==> config.mk <==
export PLATFORM = asap7
export DESIGN_NAME = uart_rx_engine
export DESIGN_NICKNAME = d
export VERILOG_FILES = /design/src/rtl/uart_rx_engine.sv
export SDC_FILE = /design/constraint.sdc
export NUM_CORES = 1
export LEC_CHECK = 0
export BUFFER_PORTS_ARGS = -buffer_cell BUFx4_ASAP7_75t_R
export CORE_MARGIN = 1.2
export CORE_UTILIZATION = 45
export CORNER = BC
export DETAILED_ROUTE_END_ITERATION = 12
export MAX_ROUTING_LAYER = M5
export SKIP_LAST_GASP = 1
export SYNTH_ARGS = -nofsm -noshare
export SYNTH_HDL_FRONTEND = slang
export SYNTH_SLANG_ARGS = --single-unit
==> constraint.sdc <==
# times in ps, capacitances in fF
create_clock -name PCLK -period 280 [get_ports PCLK]
set_input_delay 56 -clock PCLK [delete_from_list [all_inputs] [get_ports PCLK]]
set_output_delay 56 -clock PCLK [all_outputs]
set_load 10 [all_outputs]
==> src/rtl/uart_rx_engine.sv <==
`default_nettype none
// +----------------------------------------------------------------------------+
// | uart_rx_engine : oversampled UART receiver, valid/ready output, err events  |
// | Option macro UART_RX_MAJORITY_VOTE_EN : 3-sample majority vote per bit      |
// | Rev 1.0                                                                    |
// +----------------------------------------------------------------------------+
module uart_rx_engine #(
  parameter int DATA_MAX     = 8,
  parameter int OVERSAMPLE   = 16,
  parameter int TIMEOUT_BITS = 32
) (
  input  logic                PCLK,
  input  logic                PRESETn,
  input  logic                baud_tick,
  input  logic                rx_en,
  input  logic                rxd,
  input  logic [3:0]          data_len,
  input  logic                parity_en,
  input  logic                parity_odd,
  input  logic                stop_twice,
  input  logic                rx_ready,
  output logic [DATA_MAX-1:0] rx_data,
  output logic                rx_valid,
  output logic                parity_err,
  output logic                frame_err,
  output logic                overrun_err,
  output logic                break_det,
  output logic                timeout_flag,
  output logic                busy
);

  localparam int                 c_cnt_w   = $clog2(OVERSAMPLE);
  localparam int                 c_to_w    = $clog2(TIMEOUT_BITS + 1);
  localparam logic [c_cnt_w-1:0] c_mid     = c_cnt_w'(OVERSAMPLE / 2);
  localparam logic [c_cnt_w-1:0] c_mid_m1  = c_cnt_w'(OVERSAMPLE / 2 - 1);
  localparam logic [c_cnt_w-1:0] c_last    = c_cnt_w'(OVERSAMPLE - 1);
  localparam logic [3:0]         c_len_max = 4'(DATA_MAX);
  localparam logic [c_to_w-1:0]  c_to_last = c_to_w'(TIMEOUT_BITS - 1);

  typedef enum logic [2:0] {
    S_IDLE   = 3'd0,
    S_START  = 3'd1,
    S_DATA   = 3'd2,
    S_PARITY = 3'd3,
    S_STOP_0 = 3'd4,
    S_STOP_1 = 3'd5
  } state_t;

  state_t              r_state, w_state_nxt;
  logic                r_rxd_s1, r_rxd_s2;
  logic [c_cnt_w-1:0]  r_tick_cnt;
  logic [3:0]          r_bit_cnt, r_len;
  logic                r_par_en, r_par_odd, r_stop_twice;
  logic [DATA_MAX-1:0] r_shift;
  logic                r_par_acc, r_all_zero, r_perr, r_ferr, r_brk;
  logic                r_samp_b;
  logic [c_to_w-1:0]   r_idle_cnt;
  logic                r_to_armed;

  logic                w_bit, w_mid, w_start, w_complete;
  logic                w_ferr_fin, w_brk_fin;
  logic [3:0]          w_len;

  // The tick counter is never restarted after the start edge, so every
  // later bit is decided at the same phase as the start bit.
  assign w_mid   = baud_tick && (r_tick_cnt == c_mid);
  assign w_start = (r_state == S_IDLE) && rx_en && baud_tick && !r_rxd_s2;
  assign w_len   = (data_len < 4'd5) ? 4'd5 :
                   (data_len > c_len_max) ? c_len_max : data_len;
  assign busy    = (r_state != S_IDLE);

`ifdef UART_RX_MAJORITY_VOTE_EN
  logic r_samp_a;
  assign w_bit = (r_samp_a & r_samp_b) | (r_samp_a & r_rxd_s2) | (r_samp_b & r_rxd_s2);
`else
  assign w_bit = r_samp_b;
`endif

  assign w_ferr_fin = r_ferr | ~w_bit;
  assign w_brk_fin  = (r_state == S_STOP_0) ? (r_all_zero & ~w_bit) : r_brk;

  always_ff @(posedge PCLK or negedge PRESETn) begin
    if (!PRESETn) r_state <= S_IDLE;
    else          r_state <= w_state_nxt;
  end

  always_comb begin
    w_state_nxt = r_state;
    w_complete  = 1'b0;
    if (r_state != S_IDLE && !rx_en) begin
      w_state_nxt = S_IDLE;
    end else begin
      case (r_state)
        S_IDLE:   if (w_start) w_state_nxt = S_START;
        S_START:  if (w_mid) w_state_nxt = w_bit ? S_IDLE : S_DATA;
        S_DATA:   if (w_mid && (r_bit_cnt == r_len - 4'd1))
                    w_state_nxt = r_par_en ? S_PARITY : S_STOP_0;
        S_PARITY: if (w_mid) w_state_nxt = S_STOP_0;
        S_STOP_0: if (w_mid) begin
                    if (r_stop_twice) begin
                      w_state_nxt = S_STOP_1;
                    end else begin
                      w_state_nxt = S_IDLE;
                      w_complete  = 1'b1;
                    end
                  end
        S_STOP_1: if (w_mid) begin
                    w_state_nxt = S_IDLE;
                    w_complete  = 1'b1;
                  end
        default:  w_state_nxt = S_IDLE;
      endcase
    end
  end

  always_ff @(posedge PCLK or negedge PRESETn) begin
    if (!PRESETn) begin
      r_rxd_s1     <= 1'b1;
      r_rxd_s2     <= 1'b1;
      r_tick_cnt   <= '0;
      r_bit_cnt    <= '0;
      r_len        <= '0;
      r_par_en     <= 1'b0;
      r_par_odd    <= 1'b0;
      r_stop_twice <= 1'b0;
      r_shift      <= '0;
      r_par_acc    <= 1'b0;
      r_all_zero   <= 1'b0;
      r_perr       <= 1'b0;
      r_ferr       <= 1'b0;
      r_brk        <= 1'b0;
      r_samp_b     <= 1'b1;
`ifdef UART_RX_MAJORITY_VOTE_EN
      r_samp_a     <= 1'b1;
`endif
    end else begin
      r_rxd_s1 <= rxd;
      r_rxd_s2 <= r_rxd_s1;
      if (baud_tick) r_tick_cnt <= (r_tick_cnt == c_last) ? '0 : r_tick_cnt + 1'b1;
      if (baud_tick && r_tick_cnt == c_mid_m1) r_samp_b <= r_rxd_s2;
`ifdef UART_RX_MAJORITY_VOTE_EN
      if (baud_tick && r_tick_cnt == c_mid_m1 - 1'b1) r_samp_a <= r_rxd_s2;
`endif
      if (w_start) begin
        r_tick_cnt   <= '0;
        r_bit_cnt    <= '0;
        r_len        <= w_len;
        r_par_en     <= parity_en;
        r_par_odd    <= parity_odd;
        r_stop_twice <= stop_twice;
        r_shift      <= '0;
        r_par_acc    <= 1'b0;
        r_all_zero   <= 1'b1;
        r_perr       <= 1'b0;
        r_ferr       <= 1'b0;
        r_brk        <= 1'b0;
      end else if (w_mid && rx_en) begin
        case (r_state)
          S_DATA: begin
            for (int i = 0; i < DATA_MAX; i++)
              if (r_bit_cnt == 4'(i)) r_shift[i] <= w_bit;
            r_bit_cnt  <= r_bit_cnt + 4'd1;
            r_par_acc  <= r_par_acc ^ w_bit;
            r_all_zero <= r_all_zero & ~w_bit;
          end
          S_PARITY: begin
            r_perr     <= (w_bit != (r_par_acc ^ r_par_odd));
            r_all_zero <= r_all_zero & ~w_bit;
          end
          S_STOP_0: begin
            r_ferr <= ~w_bit;
            r_brk  <= r_all_zero & ~w_bit;
          end
          default: ;
        endcase
      end
    end
  end

  // Output register, event pulses and the idle-timeout counter.
  always_ff @(posedge PCLK or negedge PRESETn) begin
    if (!PRESETn) begin
      rx_data      <= '0;
      rx_valid     <= 1'b0;
      parity_err   <= 1'b0;
      frame_err    <= 1'b0;
      overrun_err  <= 1'b0;
      break_det    <= 1'b0;
      timeout_flag <= 1'b0;
      r_idle_cnt   <= '0;
      r_to_armed   <= 1'b0;
    end else begin
      overrun_err  <= 1'b0;
      break_det    <= 1'b0;
      timeout_flag <= 1'b0;
      if (w_complete) begin
        if (!rx_valid || rx_ready) begin
          rx_data    <= r_shift;
          parity_err <= r_perr;
          frame_err  <= w_ferr_fin;
          rx_valid   <= 1'b1;
        end else begin
          overrun_err <= 1'b1;
        end
        break_det  <= w_brk_fin;
        r_to_armed <= 1'b1;
      end else if (rx_valid && rx_ready) begin
        rx_valid <= 1'b0;
      end
      if (w_start) begin
        r_idle_cnt <= '0;
      end else if (r_state == S_IDLE && r_to_armed && w_mid && r_rxd_s2) begin
        if (r_idle_cnt == c_to_last) begin
          timeout_flag <= 1'b1;
          r_to_armed   <= 1'b0;
          r_idle_cnt   <= '0;
        end else begin
          r_idle_cnt <= r_idle_cnt + 1'b1;
        end
      end
    end
  end

endmodule
`default_nettype wire
==> out/summary.txt <==
status = finished, final reports clean
post-route ant nets = 0
1st-pass router iterations = 2
Cells on Worst Hold Path = 1
DIE AREA = 143 sq um
Synth Cell Area = 41.2 sq um
Vias/cell = 6.15
fraction of layout cells with a size suffix above 1 = 25.1%
area grow syn2layout = 17.0%
post-CTS sizing = 0
critical path type = flop to output pin
critical path data arrival time = 191 ps
WL per Instance = 1.62 um
IO Pins = 28
Yosys top cell area share = 50.5%
multi-input logic area = 17.7 sq um
crit path max fanout = 11
CP max stage cell = DFFASRHQNx1
first-pass GRT wire length = 1160 um
max-slew violation count = 0
Bufs on Longest Clock Path = 2
number of global-route vias before repair = 2448
WL M4 = 32 um
initial core utilization = 47.3%
Post CTS Setup Buffer Count = 0
register area = 20.8 sq um
IO Port Bufs = 27
R2R Setup Slk = 47 ps
Rows = 34
Worst Setup End Kind = output pin
RR Endpoint = r_bit_cnt[3]
setup TNS = 0 ps
Avg Cell Area, Syn = 0.147 sq um
clock root cell = BUFx2
cell family with most CP delay = flip-flops
most frequent cells in the layout = 55 x DFFASRHQNx1, 55 x TIEHIx1, 36 x INVx1, 33 x NAND2x1
Layout Skew = 5.91 ps
die width = 12.0 um
register bit total from synthesis = 55
synth top area cells = DFFASRHQNx1 51%, NAND2x1 7.0%, AND3x1 5.7%
Iter 0 DRT Violations = 44
number of diodes = 0
Clock Latency Late Sink = 45 ps
reg-to-reg startpoint = r_state[0]
Hold Path Origin = rxd
drt total wl = 691 um
FILL cells = 486
CTS tree = done
CP required = 224 ps
CP Buf/Inv Count = 2
fin crit share = 88.1%
post-route design area = 48.3 sq um
PD cells = 11300 nW/um^2
die span in y = 12.0 um
total gr overflow = 0
CTS Buf Count = 5
max incr delay on CP = 72 ps
Setup crit start kind = flop
Final Net Count = 370
Core ar. = 87.2 sq um
synth unique cells = 27
Max-cap violations = 0
Syn Inst Count = 280
largest net degree at the start of global routing = 56
sequential area share after synthesis = 50.5%
M3 WL = 344 um
placed cell area = 47.6 sq um
Final GP Congestion = 0.561
Final Setup Violations = 0
H-tree depth = 2
CTS sink cnt = 55
Hold EP = r_rxd_s1
Worst R2R Path Depth = 5
Final HPWL DP = 496 um
final hold vios = 0
crit-path cells = AND3x4, INVx3, BUFx4
via count = 2622
Synth Warn # = 1
Worst slew margin = 67.6%
clock-pin slew on the worst setup and hold paths = 39 ps
peak supply drop = 3100 uV
Worst-Margin Slew = 104 ps
unrepaired setup endpoints after global routing = false
worst min path class = input pin to flop
hold_buf cts = 0
DRC Markers = 0
Routed M2 length = 298 um
P_leak = 23.8 nW
leading area contributor after synthesis = DFFASRHQNx1
fmax = 4.05 GHz
min Tclk post-route = 247 ps
Tot GR Track Use = 7.82%
==> layer usage <==
metal | vias up | global-route usage [%] | share of wire (%)
M7 | - | - | 0
M1 | 1035 | - | -
M2 | 1482 | 14.0 | 43
M4 | 15 | 1.41 | 4.6
M3 | 90 | 12.3 | 50
M5 | 0 | 1.46 | 2.3
M6 | 0 | - | 0
==> how the worst max path moves through the flow <==
stage / start / endpoint / slack (ps) / depth (start not counted)
global placement: baud_tick / r_bit_cnt[3] / 39 / 6
floorplan: rx_en / r_bit_cnt[3] / 48 / 7
global route: r_state[1] / busy / 25 / 3
detailed placement: baud_tick / r_bit_cnt[3] / 36 / 6
CTS: r_state[1] / busy / 33 / 3
finish: r_state[1] / busy / 33 / 3
==> sequential cells by signal, summed over array words and instances, names as in the netlist, 3 cells and up <==
name        flops
r_state         3
r_tick_cnt      4
rx_data         8
r_len           4
r_bit_cnt       4
r_idle_cnt      6
r_shift         8
==> layout make-up <==
type,count,area share [%]
Sequential cell,55,43.2
Timing Repair Buffer,29,6.19
Tap cell,68,4.11
Multi-Input combinational cell,174,36.6
Clock buffer,6,1.12
Inverter,37,3.41
Tie cell,55,4.98
Clock inverter,2,0.362
==> power breakdown <==
part           switching (mW)  leakage (nW)  internal (mW)  total (mW)
Sequential             0.0357          5.78          0.224       0.259
Combinational          0.0723          17.5         0.0687       0.141
Clock                  0.0993         0.500         0.0467       0.146
==> kinds of logic after synthesis <==
logic type / synth area share [%]
AO/OA/AOI/OAI: 12.9
XOR/XNOR: 5.05
buffers and inverters: 6.47
flip-flops: 50.5
other: 0.106
AND/OR/NAND/NOR: 24.9
==> Yosys cell counts (all sizes together) <==
| master | instances |
|---|---|
| AND4 | 2 |
| OR2 | 4 |
| INV | 37 |
| DFFASRHQN | 55 |
| NOR2 | 7 |
| AND2 | 11 |
| AOI21 | 4 |
| OA211 | 11 |
| AND3 | 28 |
| NAND2 | 33 |
| OR5 | 7 |
| XOR2 | 5 |
| AO32 | 1 |
| OR3 | 10 |
| OR4 | 6 |
| OA33 | 1 |
| AND5 | 2 |
| BUF | 13 |
| OAI21 | 9 |
| NOR3 | 1 |
| XNOR2 | 8 |
| OA21 | 11 |
| TIEHI | 1 |
| AO21 | 13 |
==> stage by stage <==
step | hold slack, ps | power [mW] | utilization, % | setup WS (ps) | instances
2_1_floorplan | 30.2 | 0.385 | - | 48.0 | 334
3_3_place_gp | 31.2 | 0.406 | 54.5 | 38.8 | 418
3_5_place_dp | 32.4 | 0.407 | 54.5 | 36.0 | 418
4_1_cts | 9.65 | 0.550 | 55.3 | 33.2 | 426
5_1_grt | 6.74 | 0.566 | 55.3 | 25.5 | 426
6_report | 9.72 | 0.546 | 55.3 | 33.3 | 426
Power figures use the tool's default switching activity.
